===== src/rtl/mem_arbiter_pkg.sv =====
// -----------------------------------------------------------------------------
// mem_arbiter_pkg
// Shared definitions for the data-memory arbiter:
//   - FSM state encodings (ST_IDLE=0, ST_ACCESS=1, ST_RESP=2)
//   - default CORE_COUNT / ADDR_W / WIDTH
//   - latency counter load helper
// Optional feature macro used by the importing files: MEM_ARB_ROUND_ROBIN_EN
// -----------------------------------------------------------------------------
package mem_arbiter_pkg;

  typedef enum logic [1:0] {
    ST_IDLE   = 2'd0,
    ST_ACCESS = 2'd1,
    ST_RESP   = 2'd2
  } state_t;

  localparam int DEF_WIDTH      = 32;
  localparam int DEF_CORE_COUNT = 4;
  localparam int DEF_ADDR_W     = 16;
  localparam int LAT_CNT_W      = 2;

  // Down-counter load value: ACCESS lasts read_latency cycles, the last one
  // being the cycle in which the counter reads zero.
  function automatic logic [LAT_CNT_W-1:0] lat_load(input int read_latency);
    return LAT_CNT_W'(read_latency - 1);
  endfunction

endpackage


===== src/rtl/mem_arbiter_rr_grant.sv =====
// -----------------------------------------------------------------------------
// rr_grant
// Combinational grant picker for mem_arbiter.
// Ports:
//   request      in   CORE_COUNT  per-core request vector
//   pointer      in   IDX_W       last granted index (only with MEM_ARB_ROUND_ROBIN_EN)
//   grant_idx    out  IDX_W       chosen core
//   grant_valid  out  1           any request present
// MEM_ARB_ROUND_ROBIN_EN defined   : search starts at pointer+1, wrapping.
// MEM_ARB_ROUND_ROBIN_EN undefined : fixed priority, lowest index wins.
// -----------------------------------------------------------------------------
module rr_grant
  import mem_arbiter_pkg::*;
#(
  parameter int CORE_COUNT = DEF_CORE_COUNT,
  parameter int IDX_W      = $clog2(DEF_CORE_COUNT)
) (
  input  logic [CORE_COUNT-1:0] request,
`ifdef MEM_ARB_ROUND_ROBIN_EN
  input  logic [IDX_W-1:0]      pointer,
`endif
  output logic [IDX_W-1:0]      grant_idx,
  output logic                  grant_valid
);

  assign grant_valid = |request;

`ifdef MEM_ARB_ROUND_ROBIN_EN
  // Requesters strictly above the pointer take precedence; if none exist the
  // search wraps around to the lowest requesting index.
  logic [CORE_COUNT-1:0] above_ptr;

  generate
    for (genvar gi = 0; gi < CORE_COUNT; gi++) begin : g_above
      assign above_ptr[gi] = request[gi] & (IDX_W'(gi) > pointer);
    end
  endgenerate

  always_comb begin
    grant_idx = '0;
    for (int i = CORE_COUNT - 1; i >= 0; i--) begin
      if (request[i]) grant_idx = IDX_W'(i);
    end
    for (int i = CORE_COUNT - 1; i >= 0; i--) begin
      if (above_ptr[i]) grant_idx = IDX_W'(i);
    end
  end
`else
  always_comb begin
    grant_idx = '0;
    for (int i = CORE_COUNT - 1; i >= 0; i--) begin
      if (request[i]) grant_idx = IDX_W'(i);
    end
  end
`endif

endmodule


===== src/rtl/mem_arbiter.sv =====
// -----------------------------------------------------------------------------
// mem_arbiter
// Shares one single-port RAM between CORE_COUNT cores. One transaction at a
// time: IDLE (grant + register RAM controls) -> ACCESS (write 1 cycle, read
// READ_LATENCY cycles) -> RESP (one-cycle response pulse) -> IDLE.
// Ports:
//   clk, rst_n       clock, asynchronous active-low reset
//   core_request     per-core level request, held until response
//   core_wren        per-core 1=write / 0=read
//   core_address     flattened per-core address, core i at [i*WIDTH +: WIDTH]
//   core_writedata   flattened per-core write data
//   core_response    one-cycle completion pulse to the granted core
//   core_readdata    broadcast read data, valid during the response pulse
//   ram_address      RAM address (low ADDR_W bits of the core address)
//   ram_writedata    RAM write data
//   ram_wren         RAM write strobe, high for the single write ACCESS cycle
//   ram_readdata     RAM read data, sampled READ_LATENCY edges after
//                    ram_address is presented
//   busy             high whenever the FSM is not in IDLE
// Macro MEM_ARB_ROUND_ROBIN_EN selects round-robin arbitration; otherwise
// fixed priority (lowest index wins).
// -----------------------------------------------------------------------------
module mem_arbiter
  import mem_arbiter_pkg::*;
#(
  parameter int WIDTH        = DEF_WIDTH,
  parameter int CORE_COUNT   = DEF_CORE_COUNT,
  parameter int IDX_W        = $clog2(DEF_CORE_COUNT),
  parameter int ADDR_W       = DEF_ADDR_W,
  parameter int READ_LATENCY = 1
) (
  input  logic                        clk,
  input  logic                        rst_n,
  input  logic [CORE_COUNT-1:0]       core_request,
  input  logic [CORE_COUNT-1:0]       core_wren,
  input  logic [CORE_COUNT*WIDTH-1:0] core_address,
  input  logic [CORE_COUNT*WIDTH-1:0] core_writedata,
  output logic [CORE_COUNT-1:0]       core_response,
  output logic [WIDTH-1:0]            core_readdata,
  output logic [ADDR_W-1:0]           ram_address,
  output logic [WIDTH-1:0]            ram_writedata,
  output logic                        ram_wren,
  input  logic [WIDTH-1:0]            ram_readdata,
  output logic                        busy
);

  state_t                 state_reg, state_next;
  logic [IDX_W-1:0]       gnt_reg;
  logic [LAT_CNT_W-1:0]   lat_cnt_reg;
  logic [ADDR_W-1:0]      ram_address_reg;
  logic [WIDTH-1:0]       ram_writedata_reg;
  logic                   ram_wren_reg;
  logic [WIDTH-1:0]       core_readdata_reg;
  logic [CORE_COUNT-1:0]  core_response_reg;

  logic [IDX_W-1:0]       pick_idx;
  logic                   pick_valid;
  logic                   access_done;

  // Per-core views of the flattened buses. Only the low ADDR_W address bits
  // reach the RAM, so accesses wrap modulo 2^ADDR_W.
  logic [ADDR_W-1:0]      addr_lo   [CORE_COUNT];
  logic [WIDTH-1:0]       wdata_arr [CORE_COUNT];
  logic [CORE_COUNT*(WIDTH-ADDR_W)-1:0] unused_addr_hi;

  generate
    for (genvar gi = 0; gi < CORE_COUNT; gi++) begin : g_unpack
      assign addr_lo[gi]   = core_address[gi*WIDTH +: ADDR_W];
      assign wdata_arr[gi] = core_writedata[gi*WIDTH +: WIDTH];
      assign unused_addr_hi[gi*(WIDTH-ADDR_W) +: (WIDTH-ADDR_W)] =
        core_address[gi*WIDTH + ADDR_W +: (WIDTH-ADDR_W)];
    end
  endgenerate

`ifdef MEM_ARB_ROUND_ROBIN_EN
  logic [IDX_W-1:0] ptr_reg;
`endif

  rr_grant #(
    .CORE_COUNT (CORE_COUNT),
    .IDX_W      (IDX_W)
  ) u_rr_grant (
    .request     (core_request),
`ifdef MEM_ARB_ROUND_ROBIN_EN
    .pointer     (ptr_reg),
`endif
    .grant_idx   (pick_idx),
    .grant_valid (pick_valid)
  );

  // ram_wren_reg is high for the whole (single-cycle) write ACCESS, so it
  // doubles as the "this transaction is a write" flag.
  assign access_done = ram_wren_reg || (lat_cnt_reg == '0);

  // ---------------- FSM ----------------
  always_ff @(posedge clk or negedge rst_n) begin
    if (!rst_n) begin
      state_reg <= ST_IDLE;
    end else begin
      state_reg <= state_next;
    end
  end

  always_comb begin
    state_next = state_reg;
    case (state_reg)
      ST_IDLE:   if (pick_valid) state_next = ST_ACCESS;
      ST_ACCESS: if (access_done) state_next = ST_RESP;
      ST_RESP:   state_next = ST_IDLE;
      default:   state_next = ST_IDLE;
    endcase
  end

  // ---------------- datapath ----------------
  always_ff @(posedge clk or negedge rst_n) begin
    if (!rst_n) begin
      gnt_reg           <= '0;
      lat_cnt_reg       <= '0;
      ram_address_reg   <= '0;
      ram_writedata_reg <= '0;
      ram_wren_reg      <= 1'b0;
      core_readdata_reg <= '0;
      core_response_reg <= '0;
`ifdef MEM_ARB_ROUND_ROBIN_EN
      ptr_reg           <= IDX_W'(CORE_COUNT - 1);
`endif
    end else begin
      core_response_reg <= '0;
      case (state_reg)
        ST_IDLE: begin
          if (pick_valid) begin
            gnt_reg           <= pick_idx;
            ram_address_reg   <= addr_lo[pick_idx];
            ram_writedata_reg <= wdata_arr[pick_idx];
            ram_wren_reg      <= core_wren[pick_idx];
            lat_cnt_reg       <= lat_load(READ_LATENCY);
`ifdef MEM_ARB_ROUND_ROBIN_EN
            ptr_reg           <= pick_idx;
`endif
          end
        end
        ST_ACCESS: begin
          if (access_done) begin
            ram_wren_reg               <= 1'b0;
            core_response_reg[gnt_reg] <= 1'b1;
            if (!ram_wren_reg) core_readdata_reg <= ram_readdata;
          end else begin
            lat_cnt_reg <= lat_cnt_reg - 1'b1;
          end
        end
        default: ;
      endcase
    end
  end

  assign core_response = core_response_reg;
  assign core_readdata = core_readdata_reg;
  assign ram_address   = ram_address_reg;
  assign ram_writedata = ram_writedata_reg;
  assign ram_wren      = ram_wren_reg;
  assign busy          = (state_reg != ST_IDLE);

endmodule


===== config.mk =====
export PLATFORM = asap7
export DESIGN_NAME = mem_arbiter
export DESIGN_NICKNAME = d
export VERILOG_FILES = /design/src/rtl/mem_arbiter_pkg.sv /design/src/rtl/mem_arbiter_rr_grant.sv /design/src/rtl/mem_arbiter.sv
export SDC_FILE = /design/constraint.sdc
export NUM_CORES = 1
export LEC_CHECK = 0
export ABC_AREA = 1
export BUFFER_PORTS_ARGS = -buffer_cell BUFx3_ASAP7_75t_R
export CORE_AREA = 1 1 15 15.2
export CORNER = TC
export DETAILED_ROUTE_END_ITERATION = 8
export DIE_AREA = 0 0 16 16.2
export MAX_ROUTING_LAYER = M5
export PLACE_DENSITY = 0.9
export RECOVER_POWER = 100
export SLEW_MARGIN = 20
export SYNTH_ARGS = -nofsm -noshare
export SYNTH_HDL_FRONTEND = slang
export SYNTH_SLANG_ARGS = --single-unit
export TNS_END_PERCENT = 1

===== constraint.sdc =====
# times in ps, capacitances in fF
create_clock -name clk -period 330 [get_ports clk]
set_input_delay 16.5 -clock clk [delete_from_list [all_inputs] [get_ports clk]]
set_output_delay 16.5 -clock clk [all_outputs]
set_load 1 [all_outputs]

Word-level counts from Yosys, hierarchy flattened:

Cells that the tools add are included.

* add/subtract/negate cells: 1
* $lt $le $gt $ge: 4
* equal/unequal tests: 4
* multiplexer cells: 25
* bitwise gates (word level): 2
* reduce and logical (&&, ||, !) cells: 12

Operators with widths (number)
* 32-bit binary-select mux with 2-bit select: 1
* 32-bit two-way mux: 2
* 16-bit binary-select mux with 2-bit select: 1
* 16-bit two-way mux: 2
* 2-bit two-way mux: 8
* 3-bit AND reduction: 3
* 4-bit two-way mux: 2
* 2-bit case mux with 2 select lines: 2
* 2-bit by 3-bit less-than comparator with 1-bit output, second input constant: 2
* 2-bit inequality test, second input constant: 3
* 2-bit logical NOT: 2
* 1-bit two-way mux: 4
* 2-bit AND reduction: 2
* 2-bit nonzero test: 2
* 4-bit OR reduction: 1
* 3-bit greater-or-equal comparator, second input constant: 1
* 2-bit NOT with 3-bit output: 1
* 1-bit binary-select mux with 2-bit select: 1
* 1-bit demux with 2-bit select: 1
* 2-bit by 1-bit equality test with 1-bit output, second input constant: 1
* 2-bit by 1-bit greater-or-equal comparator with 1-bit output, second input constant: 1
* 1-bit case mux with 2 select lines: 1
* 2-bit by 1-bit subtractor with 2-bit output, second input constant: 1
* 1-bit logical AND: 1
* other kinds (2): 2

* bits in registers: 91
* bits of input ports: 298
* output and inout port bits: 86

Logic depth before layout (Yosys ltp):

Gate-level depths: netlist of run 1.

* depth after elaboration: 8
* depth in mapped cells: 8

Modules after synthesis:

A second synthesis of run 1 with hierarchy kept.

* cells, all modules: 729
* area total of the unflattened synthesis: 92.627 µm²

Modules (own cells, without submodules)
* mem_arbiter: instances 1, cells each 720, area each 91.664 µm², sequential area each 34.496 µm²
* rr_grant: instances 1, cells each 9, area each 0.962 µm², sequential area each 0.000 µm²

Worst setup path before layout of run 1:

OpenSTA, ideal clock, no wires.

* kind: reg2reg
* from: reg state_reg[0]
* to: reg ram_writedata_reg[12] (netlist: ram_writedata[12])
* setup time: 24.0 ps
* arrival time: 228.1 ps
* required time: 306.0 ps
* setup slack: 77.9 ps
* cell stages (with the launch flop): 8
* buffers on the path: 2
* clock period less this slack: 252.1 ps
* path through: DFFASRHQNx1 -> NAND2x1 -> AOI21x1 -> BUFx2 -> INVx2 -> BUFx3 -> AOI21x1 -> AOI21x1

* cells in the longest elaborated chain, start to end: 2

Ends and longest elaborated chain
* start, declared: RTL line mem_arbiter.sv:47 `state_t state_reg, state_next;`
* start signal, assigned: RTL line mem_arbiter.sv:100 `state_reg <= state_next;`
* 2-bit logical NOT: RTL line mem_arbiter.sv:129 `case (state_reg)`
* 2-bit AND reduction (no source line)
* end signal, assigned: RTL line mem_arbiter.sv:134 `ram_writedata_reg <= wdata_arr[pick_idx];`
* end, declared: RTL line mem_arbiter.sv:51 `logic [WIDTH-1:0] ram_writedata_reg;`

No other way between the ends.
A chain may end at the register's enable or synchronous reset.

Worst setup path after layout of run 1:

* from: reg state_reg[0]
* to: reg ram_writedata_reg[7] (netlist: ram_writedata[7])

Same word-level chain as after synthesis.

==> results of run 1 <==
## per-stage QoR
step / hold slack, ps / instances / util / cell area (um^2)
after global routing: 0.06470 / 1544 / 0.7405 / 144.9
after CTS: -16.15 / 1504 / 0.7326 / 143.3
after floorplan: -4.663 / 843 / - / 93.87
after detailed placement: 40.22 / 1235 / 0.6293 / 123.1
final: 0.04165 / 1544 / 0.7405 / 144.9
after global placement: 39.81 / 1235 / 0.6293 / 123.1
## cells in the mapped netlist (2+ instances only)
library cell / count / share of area
INVx2: 2 / 0.0013
BUFx2: 39 / 0.032
NAND3x1: 2 / 0.0036
AOI21x1: 106 / 0.14
DFFASRHQNx1: 91 / 0.38
AND3x1: 6 / 0.0058
BUFx3: 7 / 0.0068
OAI21x1: 2 / 0.0026
NOR2x1: 137 / 0.13
OA21x2: 19 / 0.022
OR3x1: 51 / 0.050
NAND2x1: 76 / 0.074
INVx1: 128 / 0.062
AO21x1: 81 / 0.079
## cells in the final DEF (no fill, tap or decap)
master        instances
OA21x2               19
NAND2x2               1
DFFASRHQNx1          91
AO21x1               81
AOI21x1             106
AND3x1                6
NOR3x1                1
CKINVDCx6p67          1
INVx1               128
NOR2x2                1
NOR2x1              137
NAND3x1               2
OR3x1                51
INVx2                 2
INVx6                 1
AND2x2                1
BUFx2               383
INVx3                 4
BUFx6f                5
NAND2x1              76
OAI21x1               2
INVx4                 1
TIEHIx1              91
BUFx10                1
BUFx4                 9
BUFx3               239
## critical path: stages, from the launching register on
cell	delay (ps)
DFFASRHQNx1	70
NAND2x1	33
AOI21x1	24
INVx2	39
BUFx2	47
AOI21x1	14
BUFx2	21
AOI21x1	12
BUFx2	20
## kinds of logic after synthesis
| kind of cell | share of synthesized area |
|---|---|
| and+or+nand+nor | 0.2722 |
| AOI/OAI and AO/OA | 0.2404 |
| buffers and inverters | 0.1033 |
| DFF | 0.3836 |
| other | 0.0004864 |
## power breakdown
group / switching (W) / internal [W]
Sequential: 0.0000952 / 0.000547
Combinational: 0.000667 / 0.000679
Clock: 0.000125 / 0.0000610
Total: 0.000888 / 0.00129
## metal layers
layer	up-vias	GRT usage	share of wire	routed length, um
M3	786	0.2734	0.49	1460
M7	-	-	0	0
M5	0	0.07023	0.082	244
M6	0	-	0	0
M2	4888	0.2673	0.30	886
M4	205	0.05409	0.13	382
M1	3625	-	-	-
## worst paths after layout
kind / cells past startpoint / slack, ps / startpoint / to
setup / recovery: 8 / 31 / state_reg[0] / ram_writedata[7]
hold / removal: 6 / 0.04 / core_address[75] / ram_address[11]
setup reg to reg: 8 / 31 / state_reg[0] / ram_writedata[7]
hold reg to reg: 1 / 61 / lat_cnt_reg[0] / lat_cnt_reg[0]
max in group asynchronous: 5 / 219 / rst_n / ram_writedata[2]
min in group asynchronous: 5 / 30 / rst_n / ram_address[0]
## area by class of cell
cell class	instances	area, um^2	share of cell area
clock buffers	9	0.9185	0.006341
clock inverters	7	0.8456	0.005838
inverters	130	5.715	0.03946
multi-input cells	484	46.10	0.3183
flip-flops and latches	91	34.50	0.2381
well taps	104	3.033	0.02094
tie cells	91	3.980	0.02748
repair buffers	628	49.76	0.3435
## timing repair
action	4_1_cts	5_1_grt
setup endpoints to repair	0	0
resized for setup	0	0
hold buffers	253	40
endpoints found under the hold margin	129	24
==> metrics.md, run 1 <==
| Metric | Value |
|---|---|
| Total power | 0.002175 W |
| Worst skew pair latency | 65 ps |
| # rows | 52 |
| Via Count | 9,504 |
| Vias in the first global route | 9,068 |
| Least-Margin Pin Slew | ~220 ps |
| CTS sink cnt | 91 |
| Number of fillers in the final layout | about 900 |
| Nets | 1,733 |
| Final period util | 0.9074 |
| WL final | 2973 um |
| Status | finished, final reports clean |
| Largest net degree at the start of global routing | 65 |
| # setup viols final | 0 |
| CP arrival | 350 ps |
| Core area | a little under 200 um^2 |
| Hold crit path type | in -> reg |
| Leak | 107.3 nW |
| CP Class | reg -> reg |
| F_max | 3339 MHz |
| Max-cap violations | 0 |
| Initial Utilization | 0.4597 |
| RSZ-0062 raised after global routing | false |
| Layout cell share with drive strength beyond 1 | 0.4639 |
| Pre-CTS WS | 69.62 ps |
| # H-tree levels | 3 |
| Post-route DRC violation count | 0 |
| CTS max path bufs | 2 |
| Antenna-violating nets left | 0 |
| Reg clk slew, reported paths | 29 ps |
| Setup TNS | 0 ps |
| Syn Inst Count | ~750 |
| Post-synthesis async set-or-reset flop share | 1.000 |
| Final min period | approximately 300 ps |
| Pwr Density | roughly 15,000 nW/um^2 |
| WL/cell | 1.926 um |
| Setup WS post-layout | 30.55 ps |
| Synth warnings | 1 |
| Final Wtd Congestion | 0.5781 |
| Clock skew | 4.163 ps |
| Total CTS buffers | 9 |
| Sequential element share of the synthesized area | 0.3836 |
| Crit path required time | 381 ps |
| Number of post-CTS setup repair buffers | 0 |
| Area grow syn2layout | 61.07% |
| Vias per cell | 6.155 |
| CP max FO | 12 |
| Die area | 259.2 um^2 |
| Final Max Tran Viols | 0 |
| Yosys cell types | 20 |
| DP HPWL | 1885 um |
| Gr ovfl total | 0 |
| Fin. Hold Viols | 0 |
| Drt first pass iters | 4 |
| Die height | 16.20 um |
| 1st-iter DRT viols | 152 |
| Main synth FF type | DFFASRHQNx1 |
| Startpoint Class | flop |
| Root Driver | BUFx4 |
| Total GRT Usage | 0.1761 |
| Post-synthesis instance area | 89.93 um^2 |
| IO buf count | 319 |
| Post-synthesis register bit count | 91 |
| Antenna Cells | 0 |
| Peak VDD IR | 0.006341 V |
| CTS tree | done |
| Relative slew slack | 0.3250 |
| Die Span X | 16 um |
| First-pass GRT wire length | ~4500 um |
| Synthesized area per cell | 0.1194 um^2 |
| # IOs | 384 |
| Worst Setup End Kind | flop |
Power figures use the tool's default switching activity.
==> inputs of run 2 (changes only) <==
Settings changed: SETUP_SLACK_MARGIN from default to 50.0.
==> run 2 against run 1 <==
Sequential cell count did not move. Design area rose by 1.4%. Critical path depth fell by 1. First-iteration DRC count rose by 8.6%. Global-route usage rose by 0.072 points. Clock skew rose by 0.15 ps. Non-clock buffer count rose by 27. Power fell by 1.0%. Hold slack improved by 1.2 ps. Combinational power barely moved.
==> metrics.md, run 2 (synthesis gave the netlist of run 1 again) <==
| Metric | Value |
|---|---|
| Setup WS post-layout | 47.33 ps |
| Worst Setup End Kind | flop |
| Peak VDD IR | between 0.006 and 0.007 V |
| Die area | 259.2 um^2 |
| # setup viols final | 0 |
| Max-cap violations | 0 |
| Total CTS buffers | 9 |
| WL M2 | about 910 um |
| Leak | 109.4 nW |
| Die Span X | 16 um |
| Most common cell after layout, fill and taps aside | BUFx2 |
| Storage element area | 34.50 um^2 |
| CP Class | reg -> reg |
| Final period util | 0.8566 |
| Number of fillers in the final layout | 873 |
| Core area | 195.6 um^2 |
| Post-route DRC violation count | 0 |
| CP most frequent cell | AOI21x1 |
| F_max | around 3500 MHz |
| Setup TNS | 0 ps |
| Worst skew pair latency | 66 ps |
| Least-Margin Pin Slew | 216.0 ps |
| Startpoint Class | flop |
| Clock skew | around 4.3 ps |
| Hold crit path type | in -> reg |
| Final Wtd Congestion | slightly below 0.6 |
| Pre-CTS WS | between 60 and 70 ps |
| Relative slew slack | 0.3249 |
| CTS max path bufs | 2 |
| Drt first pass iters | 5 |
| Die height | 16.20 um |
| CP max FO | 12 |
| Largest net degree at the start of global routing | 65 |
| CTS tree | done |
| Critical path buffers and inverters | 3 |
| Total power | 0.002152 W |
| Slowest CP cell | DFFASRHQNx1 |
| Root Driver | BUFx4 |
| Antenna-violating nets left | 0 |
| WL M3 | 1576 um |
| DP Cell Count | 1,235 |
| 1st-iter DRT viols | 165 |
| Gr ovfl total | 0 |
| IO buf count | 319 |
| RSZ-0062 raised after global routing | true |
| # IOs | about 380 |
| Total GRT Usage | 0.1768 |
| DP HPWL | 1885 um |
| WL/cell | 1.980 um |
| Nets | 1,760 |
| # rows | 52 |
| Hold slack | roughly 1.2 ps |
| Finished Layout Cells | between 1,500 and 2,000 |
| M4 wire length | 398 um |
| Multi-input logic area | 46.10 um^2 |
| # H-tree levels | 3 |
| CTS sink cnt | ~90 |
| Final Max Tran Viols | 0 |
| Via Count | 9,723 |
| CP arrival | 331 ps |
| Layout cell share with drive strength beyond 1 | 0.4738 |
| Pwr Density | 14,650 nW/um^2 |
| Final min period | between 200 and 300 ps |
| CP delay by family, top | buffers and inverters |
| Ordered cell list for the critical path | NAND2x1 > AOI21x1 > INVx2 > BUFx2 > AOI21x1 > BUFx2 > AOI21x1 |
| Status | finished, final reports clean |
| Fin. Hold Viols | 0 |
| Initial Utilization | 0.4597 |
| Worst stage delay on the critical path | 71 ps |
| Crit path required time | roughly 380 ps |
| Most frequent cells in the layout | BUFx2, BUFx3, NOR2x1 |
| WL final | 3110 um |
| Vias in the first global route | 9,108 |
| Reg clk slew, reported paths | slightly below 30 ps |
| Number of post-CTS setup repair buffers | 0 |
| Area grow syn2layout | 63.38% |
| First-pass GRT wire length | 4530 um |
| Antenna Cells | 0 |
| Vias per cell | between 6 and 7 |
## run 2: worst paths after layout
check	cells past startpoint	slack, ps	startpoint	end
max in group asynchronous	5	219	rst_n	ram_writedata[2]
setup / recovery	7	47	state_reg[0]	ram_writedata[7]
min in group asynchronous	5	30	rst_n	ram_address[0]
setup reg to reg	7	47	state_reg[0]	ram_writedata[7]
hold / removal	6	1	core_address[110]	ram_address[14]
hold reg to reg	1	61	lat_cnt_reg[0]	lat_cnt_reg[0]
## run 2: cell type report
type	count	area share
inverter	130	0.03890
sequential	91	0.2348
tie	91	0.02709
clock inverter	7	0.005756
multi-input combinational	484	0.3138
timing repair buffer	655	0.3528
clock buffer	9	0.006252
tap	104	0.02064
## run 2: stage by stage
step                      utilization  cell area [um^2]
after floorplan                     -             93.87
after global placement         0.6293             123.1
after detailed placement       0.6293             123.1
after CTS                      0.7319             143.2
after global routing           0.7511             146.9
final                          0.7511             146.9
## run 2: repair_timing
item	in CTS	in global routing
setup endpoints to repair	0	50
endpoints found under the hold margin	129	32
gates resized for setup	0	4
hold buffers	251	69
## run 2: report_power, final
group          switching [W]  total, W  internal, W
Combinational       0.000664   0.00132     0.000659
Clock               0.000125  0.000186    0.0000610
Sequential         0.0000958  0.000643     0.000547
## run 2: routing by layer
metal	GRT usage	up-vias	part of all wire
M5	0.06913	0	0.074
M1	-	3679	-
M7	-	-	0
M2	0.2657	4993	0.29
M4	0.05394	214	0.13
M3	0.2781	837	0.51
M6	-	0	0
## run 2: worst reg2reg max path: stages, from the launching register on
cell         delay (ps)
DFFASRHQNx1          71
NAND2x1              34
AOI21x1              26
INVx2                39
BUFx2                47
AOI21x1              14
BUFx2                22
AOI21x1              12
==> inputs of run 3 (changes only) <==
Settings changed: REMOVE_ABC_BUFFERS from default to 1.
Clock period 330 ps to 305 ps, I/O delays scaled along.
==> run 3 against run 2 <==
Non-clock buffer count grew 120. Hold slack better by 0.16 ps. Critical path depth down 1. Design area increased by 6.4%. Utilization up 4.8 points. Global-route usage rose by 0.66 points. Combinational power about the same. Sequential power grew 9.2%. Fmax grew 3.1%. Final cell count rose by 7.6%. Clock skew rose by 0.26 ps. Worst setup slack got worse by 16 ps. Largest power group unchanged.
==> metrics.md, run 3 (synthesis gave the netlist of run 1 again) <==
| Metric | Value |
|---|---|
| Total GRT Usage | 0.1834 |
| Finished Layout Cells | 1,691 |
| Vias in the first global route | 9,245 |
| Post-route DRC violation count | 0 |
| CP Class | reg -> reg |
| Largest net degree at the start of global routing | 65 |
| DP Cell Count | 1,240 |
| Worst r2r path cells | 6 |
| Via Count | 10,730 |
| Most common cell after layout, fill and taps aside | BUFx2 |
| Int Power | 0.001273 W |
| Max-cap violations | 0 |
| CP max FO | 11 |
| Combinational group share of total power | 0.590 |
| Antenna-violating nets left | 0 |
| F_max | 3649 MHz |
| Sw frac | 0.4287 |
| Startpoint Class | flop |
| Fin util | 0.7989 |
| Layout cell share with drive strength beyond 1 | 0.5135 |
| Least-Margin Pin Slew | roughly 220 ps |
| Worst skew pair latency | 67 ps |
| Peak VDD IR | 0.006744 V |
| WL final | around 3700 um |
| Core area | 195.6 um^2 |
| Pwr Density | 14,260 nW/um^2 |
| 1st-iter DRT viols | 210 |
| Crit path required time | 354 ps |
| IO buf count | 319 |
| Reg clk slew, reported paths | 30 ps |
| Most frequent cells in the layout | BUFx2, BUFx3, NOR2x1 |
| R2r endpoint | ram_writedata[12] |
| Nets | 1,880 |
| Hold Path Depth | 5 |
| Area grow syn2layout | 73.77% |
| Die area | 259.2 um^2 |
| Antenna Cells | 0 |
| DP HPWL | approximately 1900 um |
| Final min period | 274.1 ps |
| # rows | 52 |
| Die Span X | 16 um |
| # IOs | 384 |
| Worst R2R Setup Slack | a little over 30 ps |
| Hold crit path type | in -> reg |
| Switch Pwr | about 0.00096 W |
| Power share of the clock group | 0.095 |
| Status | finished, final reports clean |
| # setup viols final | 0 |
| Flop pwr share | 0.315 |
| Clock skew | 4.578 ps |
| Total CTS buffers | 9 |
| CTS max path bufs | 2 |
| Hold path startpoint | core_writedata[75] |
| Relative slew slack | 0.3080 |
| Final period util | 0.8986 |
| Leak | approximately 120 nW |
| CTS tree | done |
| Reg-to-Reg Start | state_reg[0] |
| Cell Area, Placed | 123.7 um^2 |
| Root Driver | BUFx4 |
| Final Cell Area | 156.3 um^2 |
| CTS sink cnt | between 90 and 100 |
| Drt first pass iters | 4 |
| Worst Setup End Kind | flop |
| # H-tree levels | 3 |
| Initial Utilization | 0.4597 |
| Final Max Tran Viols | 0 |
| Die height | 16.20 um |
| WL/cell | 2.171 um |
| RSZ-0062 raised after global routing | true |
| CP arrival | 323 ps |
| First-pass GRT wire length | roughly 4600 um |
| Final Wtd Congestion | 0.5774 |
| Fin. Hold Viols | 0 |
| Number of post-CTS setup repair buffers | 0 |
| Gr ovfl total | 0 |
| Vias per cell | 6.344 |
| Hold EP | ram_writedata[11] |
run 3: area by class of cell:
cell class,instances,area (um^2)
clock buffer,9,0.9185
sequential,91,34.50
fill,738,39.34
multi-input combinational,484,46.10
inverter,130,5.715
tie,91,3.980
clock inverter,7,1.166
tap,104,3.033
timing repair buffer,775,60.86
run 3: power groups by stage:
stage          registers (W)  clock network [W]  logic, W
6_report            0.000702           0.000213   0.00131
5_1_grt             0.000708           0.000221   0.00137
3_3_place_gp        0.000702                  0   0.00119
3_5_place_dp        0.000705                  0   0.00120
2_1_floorplan       0.000693                  0  0.000795
4_1_cts             0.000693           0.000213   0.00129
run 3: per-stage QoR:
step	worst slack [ps]	setup TNS, ps	hold slack [ps]	power (W)
floorplan	-264.4	-12953	-5.913	0.001488
global placement	47.66	0	38.52	0.001887
detailed placement	46.57	0	38.86	0.001904
CTS	45.44	0	-20.79	0.002194
global route	19.37	0	0.3525	0.002297
finish	30.92	0	1.406	0.002229
run 3: per-layer routing:
metal	global-route usage	wire length (um)	part of all wire	vias up
M3	0.2962	1933	0.53	1112
M1	-	-	-	3919
M2	0.2787	1005	0.27	5459
M6	-	0	0	0
M5	0.07023	287	0.078	0
M4	0.04408	446	0.12	237
M7	-	0	0	-
run 3: worst max-delay path by stage:
stage,startpoint,to,slack [ps],cells past startpoint
after floorplan,state_reg[0],ram_wren,-264,5
after global routing,state_reg[0],ram_writedata[3],19,6
final,state_reg[0],ram_writedata[12],31,6
after global placement,state_reg[0],ram_writedata[4],48,6
after detailed placement,state_reg[0],ram_writedata[4],47,6
after CTS,state_reg[1],ram_writedata[4],45,6
run 3: critical path, cell delays in order, from the launching register on:
cell and delay, ps:
DFFASRHQNx1 70, NAND2x1 33, AOI21x1 26, INVx2 39, BUFx2 52, AOI21x1 19
AOI21x1 15
run 3: what timing repair did:
action / 4_1_cts / 5_1_grt
endpoints found under the hold margin: 126 / 78
hold buffers: 253 / 182
gates cloned: 0 / 0
gates resized for setup: 1 / 3
setup endpoints to repair: 2 / 61
pin swaps: 0 / 1
